--- src/rtl/exmem_stage_if.sv ---
// EX/MEM stage bundle: upstream beat with valid/ready, downstream head with
// valid/ready, and the stall counter used for performance debug.
interface exmem_stage_if #(
    parameter int DATA_W     = 32,
    parameter int WB_W       = 2,
    parameter int MEM_W      = 3,
    parameter int REGADDR_W  = 5,
    parameter int STALLCNT_W = 16
);
    logic                  in_valid;
    logic                  in_ready;
    logic [WB_W-1:0]       WB_IN;
    logic [MEM_W-1:0]      MEM_IN;
    logic [DATA_W-1:0]     BranchPC_IN;
    logic [DATA_W-1:0]     AluResult_IN;
    logic [DATA_W-1:0]     RD2_IN;
    logic                  Zero_IN;
    logic [REGADDR_W-1:0]  WR_IN;

    logic                  out_valid;
    logic                  out_ready;
    logic [WB_W-1:0]       WB_OUT;
    logic [MEM_W-1:0]      MEM_OUT;
    logic [DATA_W-1:0]     BranchPC_OUT;
    logic [DATA_W-1:0]     AluResult_OUT;
    logic [DATA_W-1:0]     RD2_OUT;
    logic                  Zero_OUT;
    logic [REGADDR_W-1:0]  WR_OUT;
    logic [STALLCNT_W-1:0] StallCount;

    // Environment side: EX stage producer plus MEM stage consumer.
    modport master (
        output in_valid, WB_IN, MEM_IN, BranchPC_IN, AluResult_IN, RD2_IN, Zero_IN, WR_IN,
        output out_ready,
        input  in_ready,
        input  out_valid, WB_OUT, MEM_OUT, BranchPC_OUT, AluResult_OUT, RD2_OUT, Zero_OUT, WR_OUT,
        input  StallCount
    );

    modport slave (
        input  in_valid, WB_IN, MEM_IN, BranchPC_IN, AluResult_IN, RD2_IN, Zero_IN, WR_IN,
        input  out_ready,
        output in_ready,
        output out_valid, WB_OUT, MEM_OUT, BranchPC_OUT, AluResult_OUT, RD2_OUT, Zero_OUT, WR_OUT,
        output StallCount
    );
endinterface

--- src/rtl/exmem_stage.sv ---
// EX/MEM pipeline register with valid/ready handshake, flush-to-bubble and a
// saturating stall counter. Define EXMEM_SKID_EN for the two-entry elastic build.
module exmem_stage #(
    parameter int DATA_W     = 32,
    parameter int WB_W       = 2,
    parameter int MEM_W      = 3,
    parameter int REGADDR_W  = 5,
    parameter int STALLCNT_W = 16
) (
    input logic          Clk,
    input logic          Rst,
    input logic          Flush,
    exmem_stage_if.slave bus
);

    typedef struct packed {
        logic [WB_W-1:0]      wb;
        logic [MEM_W-1:0]     mem;
        logic [DATA_W-1:0]    bpc;
        logic [DATA_W-1:0]    alu;
        logic [DATA_W-1:0]    rd2;
        logic                 zero;
        logic [REGADDR_W-1:0] wr;
    } entry_t;

    function automatic logic [STALLCNT_W-1:0] sat_inc(input logic [STALLCNT_W-1:0] v);
        return (&v) ? v : v + {{(STALLCNT_W-1){1'b0}}, 1'b1};
    endfunction

    // A bubble must never write the register file or memory; datapath holds.
    function automatic entry_t bubble_mask(input entry_t e, input logic v);
        entry_t r;
        r = e;
        if (!v) begin
            r.wb  = '0;
            r.mem = '0;
        end
        return r;
    endfunction

    entry_t                in_beat;
    entry_t                main_p0;
    entry_t                head;
    logic                  vld_p0;
    logic                  accept;
    logic                  xfer;
    logic                  stall;
    logic [STALLCNT_W-1:0] stall_cnt_p0;

    assign in_beat = '{wb:   bus.WB_IN,
                       mem:  bus.MEM_IN,
                       bpc:  bus.BranchPC_IN,
                       alu:  bus.AluResult_IN,
                       rd2:  bus.RD2_IN,
                       zero: bus.Zero_IN,
                       wr:   bus.WR_IN};

    assign accept = bus.in_valid && bus.in_ready;
    assign xfer   = vld_p0 && bus.out_ready;
    assign stall  = vld_p0 && !bus.out_ready;

`ifdef EXMEM_SKID_EN
    typedef enum logic [1:0] {EMPTY, ONE, TWO} state_t;

    state_t state_p0;
    state_t state_nxt;
    entry_t skid_p0;
    logic   rdy_p0;
    logic   load_main;
    logic   load_skid;
    logic   main_from_skid;

    always_comb begin
        state_nxt      = state_p0;
        load_main      = 1'b0;
        load_skid      = 1'b0;
        main_from_skid = 1'b0;
        if (Flush) begin
            state_nxt = EMPTY;
        end else begin
            case (state_p0)
                EMPTY: begin
                    if (accept) begin
                        state_nxt = ONE;
                        load_main = 1'b1;
                    end
                end
                ONE: begin
                    if (accept && !xfer) begin
                        state_nxt = TWO;
                        load_skid = 1'b1;
                    end else if (accept && xfer) begin
                        load_main = 1'b1;
                    end else if (xfer) begin
                        state_nxt = EMPTY;
                    end
                end
                TWO: begin
                    if (xfer) begin
                        state_nxt      = ONE;
                        main_from_skid = 1'b1;
                    end
                end
                default: state_nxt = EMPTY;
            endcase
        end
    end

    // ---- stage boundary: EX bundle captured into main/skid ----
    always_ff @(posedge Clk) begin
        if (Rst) begin
            state_p0 <= EMPTY;
            rdy_p0   <= 1'b1;
            main_p0  <= '0;
            skid_p0  <= '0;
        end else begin
            state_p0 <= state_nxt;
            // Registered ready: only the next state decides, never out_ready directly.
            rdy_p0   <= (state_nxt != TWO);
            if (load_main) begin
                main_p0 <= in_beat;
            end else if (main_from_skid) begin
                main_p0 <= skid_p0;
            end
            if (load_skid) begin
                skid_p0 <= in_beat;
            end
        end
    end

    assign vld_p0       = (state_p0 != EMPTY);
    assign bus.in_ready = rdy_p0;
`else
    // ---- stage boundary: EX bundle captured into the single entry ----
    always_ff @(posedge Clk) begin
        if (Rst) begin
            vld_p0  <= 1'b0;
            main_p0 <= '0;
        end else if (Flush) begin
            vld_p0 <= 1'b0;
        end else if (accept) begin
            main_p0 <= in_beat;
            vld_p0  <= 1'b1;
        end else if (xfer) begin
            vld_p0 <= 1'b0;
        end
    end

    assign bus.in_ready = !vld_p0 || bus.out_ready;
`endif

    // Survives Flush on purpose so stalls around redirects stay visible.
    always_ff @(posedge Clk) begin
        if (Rst) begin
            stall_cnt_p0 <= '0;
        end else if (stall) begin
            stall_cnt_p0 <= sat_inc(stall_cnt_p0);
        end
    end

    assign head              = bubble_mask(main_p0, vld_p0);
    assign bus.out_valid     = vld_p0;
    assign bus.WB_OUT        = head.wb;
    assign bus.MEM_OUT       = head.mem;
    assign bus.BranchPC_OUT  = head.bpc;
    assign bus.AluResult_OUT = head.alu;
    assign bus.RD2_OUT       = head.rd2;
    assign bus.Zero_OUT      = head.zero;
    assign bus.WR_OUT        = head.wr;
    assign bus.StallCount    = stall_cnt_p0;

endmodule

--- src/flat_wrapper.sv ---
// flat-port wrapper written by rule: the top's interface ports become plain ports
module exmem_stage_flat 
#(
    parameter int DATA_W     = 32,
    parameter int WB_W       = 2,
    parameter int MEM_W      = 3,
    parameter int REGADDR_W  = 5,
    parameter int STALLCNT_W = 16
)
  (Clk, Rst, Flush, bus_in_valid, bus_WB_IN, bus_MEM_IN, bus_BranchPC_IN, bus_AluResult_IN, bus_RD2_IN, bus_Zero_IN, bus_WR_IN, bus_out_ready, bus_in_ready, bus_out_valid, bus_WB_OUT, bus_MEM_OUT, bus_BranchPC_OUT, bus_AluResult_OUT, bus_RD2_OUT, bus_Zero_OUT, bus_WR_OUT, bus_StallCount);
  exmem_stage_if #(.DATA_W(DATA_W), .WB_W(WB_W), .MEM_W(MEM_W), .REGADDR_W(REGADDR_W), .STALLCNT_W(STALLCNT_W)) bus_i ();
  input logic Clk;
  input logic Rst;
  input logic Flush;
  input wire logic [$bits(bus_i.in_valid)-1:0] bus_in_valid;
  input wire logic [$bits(bus_i.WB_IN)-1:0] bus_WB_IN;
  input wire logic [$bits(bus_i.MEM_IN)-1:0] bus_MEM_IN;
  input wire logic [$bits(bus_i.BranchPC_IN)-1:0] bus_BranchPC_IN;
  input wire logic [$bits(bus_i.AluResult_IN)-1:0] bus_AluResult_IN;
  input wire logic [$bits(bus_i.RD2_IN)-1:0] bus_RD2_IN;
  input wire logic [$bits(bus_i.Zero_IN)-1:0] bus_Zero_IN;
  input wire logic [$bits(bus_i.WR_IN)-1:0] bus_WR_IN;
  input wire logic [$bits(bus_i.out_ready)-1:0] bus_out_ready;
  output wire logic [$bits(bus_i.in_ready)-1:0] bus_in_ready;
  output wire logic [$bits(bus_i.out_valid)-1:0] bus_out_valid;
  output wire logic [$bits(bus_i.WB_OUT)-1:0] bus_WB_OUT;
  output wire logic [$bits(bus_i.MEM_OUT)-1:0] bus_MEM_OUT;
  output wire logic [$bits(bus_i.BranchPC_OUT)-1:0] bus_BranchPC_OUT;
  output wire logic [$bits(bus_i.AluResult_OUT)-1:0] bus_AluResult_OUT;
  output wire logic [$bits(bus_i.RD2_OUT)-1:0] bus_RD2_OUT;
  output wire logic [$bits(bus_i.Zero_OUT)-1:0] bus_Zero_OUT;
  output wire logic [$bits(bus_i.WR_OUT)-1:0] bus_WR_OUT;
  output wire logic [$bits(bus_i.StallCount)-1:0] bus_StallCount;
  assign bus_i.in_valid = bus_in_valid;
  assign bus_i.WB_IN = bus_WB_IN;
  assign bus_i.MEM_IN = bus_MEM_IN;
  assign bus_i.BranchPC_IN = bus_BranchPC_IN;
  assign bus_i.AluResult_IN = bus_AluResult_IN;
  assign bus_i.RD2_IN = bus_RD2_IN;
  assign bus_i.Zero_IN = bus_Zero_IN;
  assign bus_i.WR_IN = bus_WR_IN;
  assign bus_i.out_ready = bus_out_ready;
  assign bus_in_ready = bus_i.in_ready;
  assign bus_out_valid = bus_i.out_valid;
  assign bus_WB_OUT = bus_i.WB_OUT;
  assign bus_MEM_OUT = bus_i.MEM_OUT;
  assign bus_BranchPC_OUT = bus_i.BranchPC_OUT;
  assign bus_AluResult_OUT = bus_i.AluResult_OUT;
  assign bus_RD2_OUT = bus_i.RD2_OUT;
  assign bus_Zero_OUT = bus_i.Zero_OUT;
  assign bus_WR_OUT = bus_i.WR_OUT;
  assign bus_StallCount = bus_i.StallCount;
  exmem_stage #(.DATA_W(DATA_W), .WB_W(WB_W), .MEM_W(MEM_W), .REGADDR_W(REGADDR_W), .STALLCNT_W(STALLCNT_W)) u_core (.Clk(Clk), .Rst(Rst), .Flush(Flush), .bus(bus_i));
endmodule
--- config.mk ---
export PLATFORM = ihp-sg13g2
export DESIGN_NAME = exmem_stage_flat
export DESIGN_NICKNAME = d
export VERILOG_FILES = /design/src/rtl/exmem_stage_if.sv /design/src/rtl/exmem_stage.sv /design/src/flat_wrapper.sv
export SDC_FILE = /design/constraint.sdc
export NUM_CORES = 1
export LEC_CHECK = 0
export BUFFER_PORTS_ARGS = -buffer_cell sg13g2_buf_2
export CELL_PAD_IN_SITES_DETAIL_PLACEMENT = 0
export CELL_PAD_IN_SITES_GLOBAL_PLACEMENT = 1
export CORE_MARGIN = 20
export CORE_UTILIZATION = 37
export CTS_BUF_LIST = sg13g2_buf_4 sg13g2_buf_8
export DETAILED_ROUTE_END_ITERATION = 10
export PLACE_DENSITY = 0.82
export SYNTH_ARGS = -nofsm -noshare
export SYNTH_HDL_FRONTEND = slang
export SYNTH_SLANG_ARGS = --single-unit
export TNS_END_PERCENT = 20
--- constraint.sdc ---
create_clock -name Clk -period 3.1 [get_ports Clk]
set_input_delay 0.31 -clock Clk [delete_from_list [all_inputs] [get_ports Clk]]
set_output_delay 0.31 -clock Clk [all_outputs]
set_load 0.05 [all_outputs]
==> summary.txt, run 1 <==
Run status
  • Status: complete, but fails checks
  • Failing checks: fanout limit

Synth
  • Distinct cell type count after synthesis: 29
  • Area leader, netlist: dfrbpq_1
  • Synth Register Bits: 124
  • Warnings from Yosys: 1
  • Cell area after synthesis: 0.0107 mm^2
  • Most numerous cell in the Yosys netlist: nand2_1
  • Mean Syn Cell Area: 15.7 um^2
  • Synth top cells by count: nand2_1, dfrbpq_1, buf_1, a21oi_1, nor2_1
  • Top cells by area, synth: dfrbpq_1, nand2_1, a21oi_1
  • Yosys top cell area share: 0.567
  • Synth Flop Type: dfrbpq_1
  • Sequential share of the synthesized area: 0.567
  • Gate Count Post-Synth: 683

STA
  • Max-fanout violation count: 1
  • Setup repair after global routing missed its margin: false
  • PnR worst setup slack: 1550 ps
  • Final Max Tran Viols: 0
  • Endpoints failing setup: 0
  • Slew margin rel.: 0.871
  • Min Hold Slack: 163 ps
  • Final hold vios: 0
  • Fin crit period: 1550 ps
  • Peak Freq: 643 MHz
  • Tightest Pin Transition: 322 ps
  • TNS Setup: 0 ps
  • Clock skew: 5.43 ps
  • Period utilization: 0.502

Min path
  • Worst Hold Depth: 2
  • WHS Endpoint: u_core.bus.out_valid$_SDFFE_PP0P_
  • Hold wc startpoint: Flush
  • Hold Path Class: in2reg

Worst setup path
  • Crit path DAT: 1720 ps
  • Worst Path Required: 3270 ps
  • Critical Path Fanout Max: 8
  • Reg2Reg Setup Slack: 1550 ps
  • Reg-to-reg endpoint: u_core.bus.RD2_OUT[10]$_SDFFE_PP0P_
  • Type of origin of the critical path: flop
  • R2R cell count: 7
  • CP endpoint kind: flop
  • Slowest stage delay, CP: 260 ps
  • CP Class: reg2reg
  • Critical path, cell by cell: nor2b_2 > nor3_2 > buf_1 > buf_1 > buf_1 > nand2_1 > a21oi_1
  • Slowest cell on the critical path: nor3_2
  • CP Buf/Inv Count: 3
  • Crit-path most repeated cell: buf_1
  • FF-to-FF Start: u_core.bus.out_valid$_SDFFE_PP0P_
  • Crit path depth: 7
  • CP delay by family, top: buffers and inverters

Floorplan
  • Std cell rows: 44
  • Initial core utilization: 0.379
  • Die Ht: 210 um
  • Well tap count: 0
  • Die X-Extent: 210 um
  • I/O Pins: 237
  • Core area: 0.0283 mm^2
  • Total die area: 0.0442 mm^2

Finish
  • Area grow syn2layout: 31.7%
  • Storage cell area: 0.00607 mm^2
  • Antenna cells: 0
  • Final core occ: 0.499
  • Final-stage net count: 1113
  • Area taken by multi-input logic gates: 0.00337 mm^2
  • Filler Cells Inserted: 1686
  • Fraction of layout cells with a size suffix above 1: 0.290

GRT
  • Metal3 usage: 0.122
  • Number of global-route vias before repair: 5329
  • Routing usage on Metal2: 0.179
  • Global route overflow: 0
  • GRT Total Usage: 0.0737
  • GRT busiest layer: Metal2
  • Metal4 Use GR: 0
  • Largest net degree at the start of global routing: 17
  • Initial antenna violation count: 0
  • First-pass GRT wire length: 37000 um

Power
  • Pwr/cell area: 303 mW/mm^2
  • Clk network pwr share: 0.395
  • Total power: 4.27 mW
  • Sequential share of power: 0.531
  • Psw: 763 uW
  • Gate power share: 0.074
  • Sw Share: 0.179
  • Pleak: 957 nW
  • Worst VDD drop: 0.00548 V
  • Int Pwr: 3.50 mW

Place
  • RD Place Congestion: 0.573
  • Pre-CTS setup slack: 1450 ps
  • DP Wirelength: 19900 um
  • PortBufs: 236

Drt
  • DRT antenna net count: 0
  • Vias per inst: 4.91
  • Routed wire length per instance: 24.4 um
  • First DRT Iteration DRCs: 131
  • WL final: 24400 um
  • DRT Pass-1 Iters: 4
  • Residual DRC: 0
  • Via Count: 4921

Clock network
  • Root buffer cell: buf_8
  • Skew-Pair Late Insertion Delay: 300 ps
  • H-tree levels: 5
  • Post-CTS Hold Buffers: 0
  • CTS buffer count: 49
  • Resized cells post-CTS: 0
  • # Post-CTS Setup Buffers: 0
  • # clock sinks: 124
  • CTS tree: done
  • Max clock buf depth: 3
  • Clk slew on worst S/H paths: 20 ps

Job
  • Max Cap Violations: 0
-- logic make-up (layout without fill, tap and decap cells) --
| group | after synthesis | in the layout | synth area share |
|---|---|---|---|
| AO/OA/AOI/OAI | 122 | 122 | 0.105 |
| buffers and inverters | 154 | 351 | 0.117 |
| flip-flops | 124 | 124 | 0.567 |
| multiplexers | 4 | 4 | 0.00678 |
| other | 1 | 124 | 0.000678 |
| AND/OR/NAND/NOR | 278 | 278 | 0.203 |
-- power by group through the flow --
stage                     Combinational [mW]  Sequential (mW)  Clock [mW]
after floorplan                        0.219             2.28           0
after global placement                 0.315             2.28           0
after detailed placement               0.316             2.28           0
after CTS                              0.316             2.27        1.72
after global routing                   0.344             2.27        1.81
final                                  0.314             2.27        1.69
-- layout by cell type (no fill, tap or decap), types with 4 or more instances in the layout --
master,instances
nand2_1,218
nor3_1,11
nor2_1,14
and2_1,8
mux2_1,4
nand4_1,6
inv_1,12
nor2b_1,5
buf_1,52
buf_8,49
tiehi,124
o21ai_1,5
buf_2,237
a21oi_1,114
dfrbpq_1,124
-- worst max path at each step --
| stage | from | endpoint | slack (ps) |
|---|---|---|---|
| 2_1_floorplan | u_core.bus.out_valid$_SDFFE_PP0P_ | u_core.bus.RD2_OUT[10]$_SDFFE_PP0P_ | 1790 |
| 3_3_place_gp | bus_out_ready | u_core.bus.AluResult_OUT[11]$_SDFFE_PP0P_ | 1490 |
| 3_5_place_dp | bus_out_ready | u_core.bus.RD2_OUT[10]$_SDFFE_PP0P_ | 1450 |
| 4_1_cts | u_core.bus.out_valid$_SDFFE_PP0P_ | u_core.bus.RD2_OUT[10]$_SDFFE_PP0P_ | 1480 |
| 5_1_grt | u_core.bus.out_valid$_SDFFE_PP0P_ | u_core.bus.RD2_OUT[6]$_SDFFE_PP0P_ | 1330 |
| 6_report | u_core.bus.out_valid$_SDFFE_PP0P_ | u_core.bus.RD2_OUT[10]$_SDFFE_PP0P_ | 1550 |
-- per-stage QoR --
step           std cells  cell area [um^2]
3_3_place_gp         950             12900
5_1_grt             1003             14100
3_5_place_dp         950             12900
2_1_floorplan        806             11600
4_1_cts             1003             14100
6_report            1003             14100
-- sequential cells by signal, summed over array words and instances (netlist names) --
register,flops
u_core.bus.RD2_OUT,32
u_core.bus.Zero_OUT,1
u_core.bus.StallCount,16
u_core.bus.AluResult_OUT,32
u_core.bus.BranchPC_OUT,32
u_core.main_p0,5
u_core.bus.out_valid,1
u_core.bus.WR_OUT,5
-- cell type report --
type | instances | share of cell area
Sequential cell | 124 | 0.431
Multi-Input combinational cell | 404 | 0.239
Timing Repair Buffer | 289 | 0.179
Clock buffer | 49 | 0.0820
Tie cell | 124 | 0.0638
Inverter | 9 | 0.00360
Clock inverter | 4 | 0.00154
-- per-layer routing --
metal,routed length [um],vias to the layer above,part of all wire
Metal3,11300,10,0.46
Metal4,61,0,0.0025
Metal5,0,-,0
Metal2,13100,2183,0.54
Metal1,-,2728,-
No activity file was read; power rests on OpenSTA's default activity.
==> inputs of run 2 (changes only) <==
==> constraint.sdc (replaced) <==
create_clock -name Clk -period 1.5 [get_ports Clk]
set_input_delay 0.15 -clock Clk [delete_from_list [all_inputs] [get_ports Clk]]
set_output_delay 0.15 -clock Clk [all_outputs]
set_load 0.05 [all_outputs]
==> run 2 against run 1 <==
Effect of this change: the run still ends with fanout limit unresolved; die area stayed put; utilization is 1.2 points higher; routed wire length is 3.2% higher; sequential share of layout area is 1.0 points lower; design area is 2.4% higher; worst hold slack worse by 140 ps; clock power is 110% higher.
==> summary.txt, run 2 (same netlist as run 1, synthesis figures left out) <==
Run status
  • Status: complete, but fails checks
  • Failing checks: fanout limit

Job
  • Max Cap Violations: 0

Clock network
  • Clk slew on worst S/H paths: 20 ps
  • CTS buffer count: 49
  • CTS tree: done
  • Root buffer cell: buf_8
  • Max clock buf depth: 3
  • H-tree levels: 5
  • # Post-CTS Setup Buffers: 0
  • Skew-Pair Late Insertion Delay: 300 ps
  • # clock sinks: 124

Floorplan
  • Die Ht: 210 um
  • Core area: 0.0283 mm^2
  • Std cell rows: 44
  • Initial core utilization: 0.379
  • Total die area: 0.0442 mm^2
  • Die X-Extent: 210 um
  • I/O Pins: 237
  • Well tap count: 0

Place
  • Pre-CTS setup slack: 289 ps
  • PortBufs: 236
  • DP Wirelength: 20300 um
  • RD Place Congestion: 0.577

Worst setup path
  • Worst Path Required: 1680 ps
  • Critical path, cell by cell: nand4_1 > or2_1 > nor4_2 > mux2_1
  • Critical Path Fanout Max: 6
  • Crit path DAT: 1380 ps
  • Type of origin of the critical path: flop
  • Slowest stage delay, CP: 300 ps
  • Reg2Reg Setup Slack: 300 ps
  • CP delay by family, top: simple AND/OR/NAND/NOR gates
  • CP endpoint kind: flop
  • CP Buf/Inv Count: 0
  • Slowest cell on the critical path: nand4_1
  • CP Class: reg2reg

GRT
  • GRT busiest layer: Metal2
  • Metal3 usage: 0.121
  • Global route overflow: 0
  • GRT Total Usage: 0.0746
  • Largest net degree at the start of global routing: 17
  • Metal4 Use GR: 0.000798
  • Routing usage on Metal2: 0.184
  • Number of global-route vias before repair: 5336
  • Initial antenna violation count: 0
  • First-pass GRT wire length: 37000 um

STA
  • Period utilization: 0.800
  • TNS Setup: 0 ps
  • Peak Freq: 833 MHz
  • Tightest Pin Transition: 304 ps
  • Endpoints failing setup: 0
  • Final Max Tran Viols: 0
  • PnR worst setup slack: 300 ps
  • Clock skew: 5.92 ps
  • Fin crit period: 1200 ps
  • Slew margin rel.: 0.879
  • Max-fanout violation count: 1
  • Final hold vios: 0
  • Setup repair after global routing missed its margin: false

Drt
  • DRT Pass-1 Iters: 4
  • Residual DRC: 0
  • WL final: 25200 um
  • Vias per inst: 4.83
  • First DRT Iteration DRCs: 159
  • Via Count: 4965
  • Routed wire length per instance: 24.5 um
  • DRT antenna net count: 0

Power
  • Pwr/cell area: 614 mW/mm^2
  • Worst VDD drop: 0.0170 V
  • Pleak: 933 nW

Finish
  • Area grow syn2layout: 34.9%
  • Fraction of layout cells with a size suffix above 1: 0.291
  • Most common library cell in the layout ignoring fill and taps: buf_2
  • Final-stage net count: 1137
  • Most frequent cells in the layout: buf_2, nand2_1, dfrbpq_1, tiehi, a21oi_1
  • Antenna cells: 0

Min path
  • Hold Path Class: in2reg
==> run 2: changes by cell type in the layout (fill, tap and decap cells not counted) <==
cell,before,now
buf_2,237,243
dlygate4sd3_1,0,14
buf_8,49,51
buf_1,52,54
==> run 2: through the flow <==
step | power [mW] | cells | utilization | hold WS [ps] | cell area [um^2]
finish | 8.88 | 1027 | 0.511 | 21.2 | 14400
global route | 9.17 | 1027 | 0.511 | 0.234 | 14400
CTS | 8.92 | 1017 | 0.505 | 0.242 | 14300
detailed placement | 5.38 | 960 | 0.461 | 287 | 13000
global placement | 5.37 | 960 | 0.461 | 282 | 13000
floorplan | 5.16 | 806 | - | 209 | 11600
==> run 2: repair_timing <==
item | in CTS | in global routing
resized for setup | 0 | 0
hold buffers | 4 | 10
endpoints found under the setup margin | 0 | 0
hold endpoints to repair | 4 | 10
==> run 2: per-layer routing <==
layer / up-vias / wire, um
Metal3: 29 / 11300
Metal1: 2769 / -
Metal5: - / 0
Metal2: 2167 / 13600
Metal4: 0 / 226
==> run 2: layout make-up <==
class | instances | area [um^2]
Clock buffer | 49 | 1160
Clock inverter | 4 | 21.8
Fill cell | 1708 | 13800
Inverter | 9 | 50.8
Multi-Input combinational cell | 404 | 3370
Sequential cell | 124 | 6070
Tie cell | 124 | 900
Timing Repair Buffer | 313 | 2870
==> run 2: worst min-delay path, stage by stage <==
cell and delay, ps:
buf_2 60, nand2_1 30, a21oi_1 50
==> run 2: path summary, 6_finish.rpt <==
check | startpoint | endpoint | depth (start not counted)
hold / removal | bus_RD2_IN[14] | u_core.bus.RD2_OUT[14]$_SDFFE_PP0P_ | 3
hold reg to reg | u_core.bus.BranchPC_OUT[19]$_SDFFE_PP0P_ | u_core.bus.BranchPC_OUT[19]$_SDFFE_PP0P_ | 2
setup / recovery | u_core.bus.StallCount[6]$_SDFFE_PP0P_ | u_core.bus.StallCount[11]$_SDFFE_PP0P_ | 4
setup reg to reg | u_core.bus.StallCount[6]$_SDFFE_PP0P_ | u_core.bus.StallCount[11]$_SDFFE_PP0P_ | 4
==> run 2: report_power, final <==
group / total (mW) / internal (mW) / switching (mW)
clock: 3.51 / 2.39 / 1.12
combinational: 0.689 / 0.236 / 0.453
sequential: 4.68 / 4.64 / 0.0394
==> inputs of run 3 (changes only) <==
--- a/config.mk
+++ b/config.mk
@@ -9,10 +9,10 @@
 export CELL_PAD_IN_SITES_DETAIL_PLACEMENT = 0
 export CELL_PAD_IN_SITES_GLOBAL_PLACEMENT = 1
 export CORE_MARGIN = 20
-export CORE_UTILIZATION = 37
+export CORE_UTILIZATION = 36
 export CTS_BUF_LIST = sg13g2_buf_4 sg13g2_buf_8
 export DETAILED_ROUTE_END_ITERATION = 10
-export PLACE_DENSITY = 0.82
+export PLACE_DENSITY = 0.83
 export SYNTH_ARGS = -nofsm -noshare
 export SYNTH_HDL_FRONTEND = slang
 export SYNTH_SLANG_ARGS = --single-unit
==> constraint.sdc (replaced) <==
create_clock -name Clk -period 1.1 [get_ports Clk]
set_input_delay 0.11 -clock Clk [delete_from_list [all_inputs] [get_ports Clk]]
set_output_delay 0.11 -clock Clk [all_outputs]
set_load 0.05 [all_outputs]
==> run 3 against run 2 <==
Effect of this change: the flow still finishes with violations (fanout limit); maximum frequency is 15% higher; combinational power is 80% higher; global-route usage is 0.80 points higher; utilization is 7.3 points higher; via count is 12% higher; flip-flop and latch count stayed put; critical path type unchanged; largest cell class unchanged; highest routed layer is now Metal5.
==> summary.txt, run 3 (same netlist as run 1, synthesis figures left out) <==
Clock network
  • H-tree levels: 5
  • CTS tree: done
  • Clk slew on worst S/H paths: 20 ps
  • Max clock buf depth: 3
  • Skew-Pair Late Insertion Delay: 300 ps
  • Root buffer cell: buf_8
  • # clock sinks: 124
  • CTS buffer count: 49

Finish
  • Post-route insts no fill: 1157
  • Final-stage net count: 1266
  • Most frequent cells in the layout: buf_2, nand2_1, tiehi, dfrbpq_1, a21oi_1
  • Antenna cells: 0
  • Area grow syn2layout: 55.9%
  • Final core occ: 0.584
  • Filler Cells Inserted: 1487
  • Most common library cell in the layout ignoring fill and taps: buf_2
  • Fraction of layout cells with a size suffix above 1: 0.319

Place
  • Cell total after placement: 989
  • PortBufs: 236
  • RD Place Congestion: 0.585
  • DP Wirelength: 20600 um

STA
  • Period utilization: 0.951
  • Max-fanout violation count: 1
  • Final hold vios: 0
  • Endpoints failing setup: 0
  • Setup repair after global routing missed its margin: true
  • Clock skew: 5.70 ps
  • Tightest Pin Transition: 224 ps
  • Final Max Tran Viols: 0
  • TNS Setup: 0 ps
  • Peak Freq: 956 MHz
  • Fin crit period: 1050 ps
  • Slew margin rel.: 0.911

Job
  • Max Cap Violations: 0

Worst setup path
  • Critical Path Fanout Max: 8
  • Slowest stage delay, CP: 180 ps
  • Slowest cell on the critical path: dfrbpq_2
  • Worst Path Required: 1270 ps
  • CP delay by family, top: buffers and inverters
  • Type of origin of the critical path: flop
  • CP Buf/Inv Count: 4
  • Crit path DAT: 1220 ps
  • Crit-path most repeated cell: buf_8
  • Critical path, cell by cell: nor2b_2 > inv_4 > nand3b_1 > buf_8 > buf_2 > buf_8 > nand2_2 > a21oi_1
  • CP Class: reg2reg
  • CP endpoint kind: flop

Floorplan
  • Die Ht: 212 um
  • I/O Pins: 237
  • Total die area: 0.0451 mm^2
  • Die X-Extent: 212 um
  • Initial core utilization: 0.375
  • Well tap count: 0
  • Std cell rows: 44
  • Core area: 0.0286 mm^2

GRT
  • First-pass GRT wire length: 42000 um
  • Metal4 Use GR: 0
  • GRT busiest layer: Metal2
  • Largest net degree at the start of global routing: 17
  • Global route overflow: 0
  • Number of global-route vias before repair: 5939
  • Initial antenna violation count: 0
  • GRT Total Usage: 0.0826
  • Routing usage on Metal2: 0.208
  • Metal3 usage: 0.131

Drt
  • WL final: 28100 um
  • Via Count: 5562
  • Residual DRC: 0
  • Routed wire length per instance: 24.2 um
  • Vias per inst: 4.81
  • First DRT Iteration DRCs: 182
  • DRT Pass-1 Iters: 4
  • DRT antenna net count: 0

Power
  • Worst VDD drop: 0.0142 V
  • Pleak: 881 nW
  • Pwr/cell area: 746 mW/mm^2

Run status
  • Status: complete, but fails checks
  • Failing checks: fanout limit

Min path
  • Hold Path Class: in2reg
[run 3: cell count changes in the layout (fill, tap and decap cells not counted), moves of 2 or more]
cell,before,now
dlygate4sd3_1,14,110
nand2_1,218,194
nand2_2,0,24
buf_2,243,260
buf_8,51,62
buf_4,0,7
buf_1,54,51
nor3_1,11,8
nor3_2,1,4
dfrbpq_1,124,122
dfrbpq_2,0,2
[run 3: worst paths after layout]
kind,from,end,slack [ps],depth (start not counted)
setup / recovery,u_core.bus.out_valid$_SDFFE_PP0P_,u_core.bus.RD2_OUT[13]$_SDFFE_PP0P_,50,8
setup reg to reg,u_core.bus.out_valid$_SDFFE_PP0P_,u_core.bus.RD2_OUT[13]$_SDFFE_PP0P_,50,8
hold reg to reg,u_core.bus.AluResult_OUT[14]$_SDFFE_PP0P_,u_core.bus.AluResult_OUT[14]$_SDFFE_PP0P_,290,2
hold / removal,bus_out_ready,u_core.bus.StallCount[0]$_SDFFE_PP0P_,180,5
[run 3: cell type report]
| type | count | area [um^2] | area share |
|---|---|---|---|
| clock inverter | 5 | 27.2 | 0.00163 |
| sequential | 124 | 6080 | 0.364 |
| inverter | 9 | 54.4 | 0.00326 |
| multi-input combinational | 404 | 3510 | 0.210 |
| timing repair buffer | 442 | 4980 | 0.298 |
| clock buffer | 49 | 1160 | 0.0692 |
| tie | 124 | 900 | 0.0539 |
[run 3: what timing repair did]
action / in CTS / in global routing
setup buffers: 3 / 2
pin swaps: 1 / 3
gates resized for setup: 2 / 22
endpoints found under the hold margin: 108 / 1
gates cloned: 0 / 0
setup endpoints to repair: 24 / 75
hold buffers: 109 / 1
[run 3: metrics by stage]
step | total power, mW | setup WS (ps) | instance area (um^2) | hold WS (ps)
after CTS | 12.5 | 7.11 | 16600 | 6.13
after detailed placement | 7.41 | -50.4 | 13600 | 264
after floorplan | 7.06 | -102 | 11800 | 169
after global placement | 7.39 | -0.308 | 13600 | 263
after global routing | 12.9 | -24.3 | 16700 | 184
final | 12.5 | 54.2 | 16700 | 183
[run 3: power by group]
part | switching (mW) | total (mW) | internal [mW]
registers | 0.0582 | 6.39 | 6.33
clock network | 1.56 | 4.83 | 3.26
logic | 0.677 | 1.24 | 0.567
total | 2.30 | 12.5 | 10.2
[run 3: worst reg2reg max path, stage delays in order, from the launching register on]
cell and delay [ps]:
dfrbpq_2 180, nor2b_2 110, inv_4 30, nand3b_1 170, buf_8 150, buf_2 100, buf_8 100, nand2_2 30
a21oi_1 50
[run 3: layer usage]
| metal | share of wire | routed length [um] |
|---|---|---|
| Metal3 | 0.45 | 12800 |
| Metal5 | 0.00021 | 6 |
| Metal4 | 0.0046 | 130 |
| Metal2 | 0.54 | 15200 |
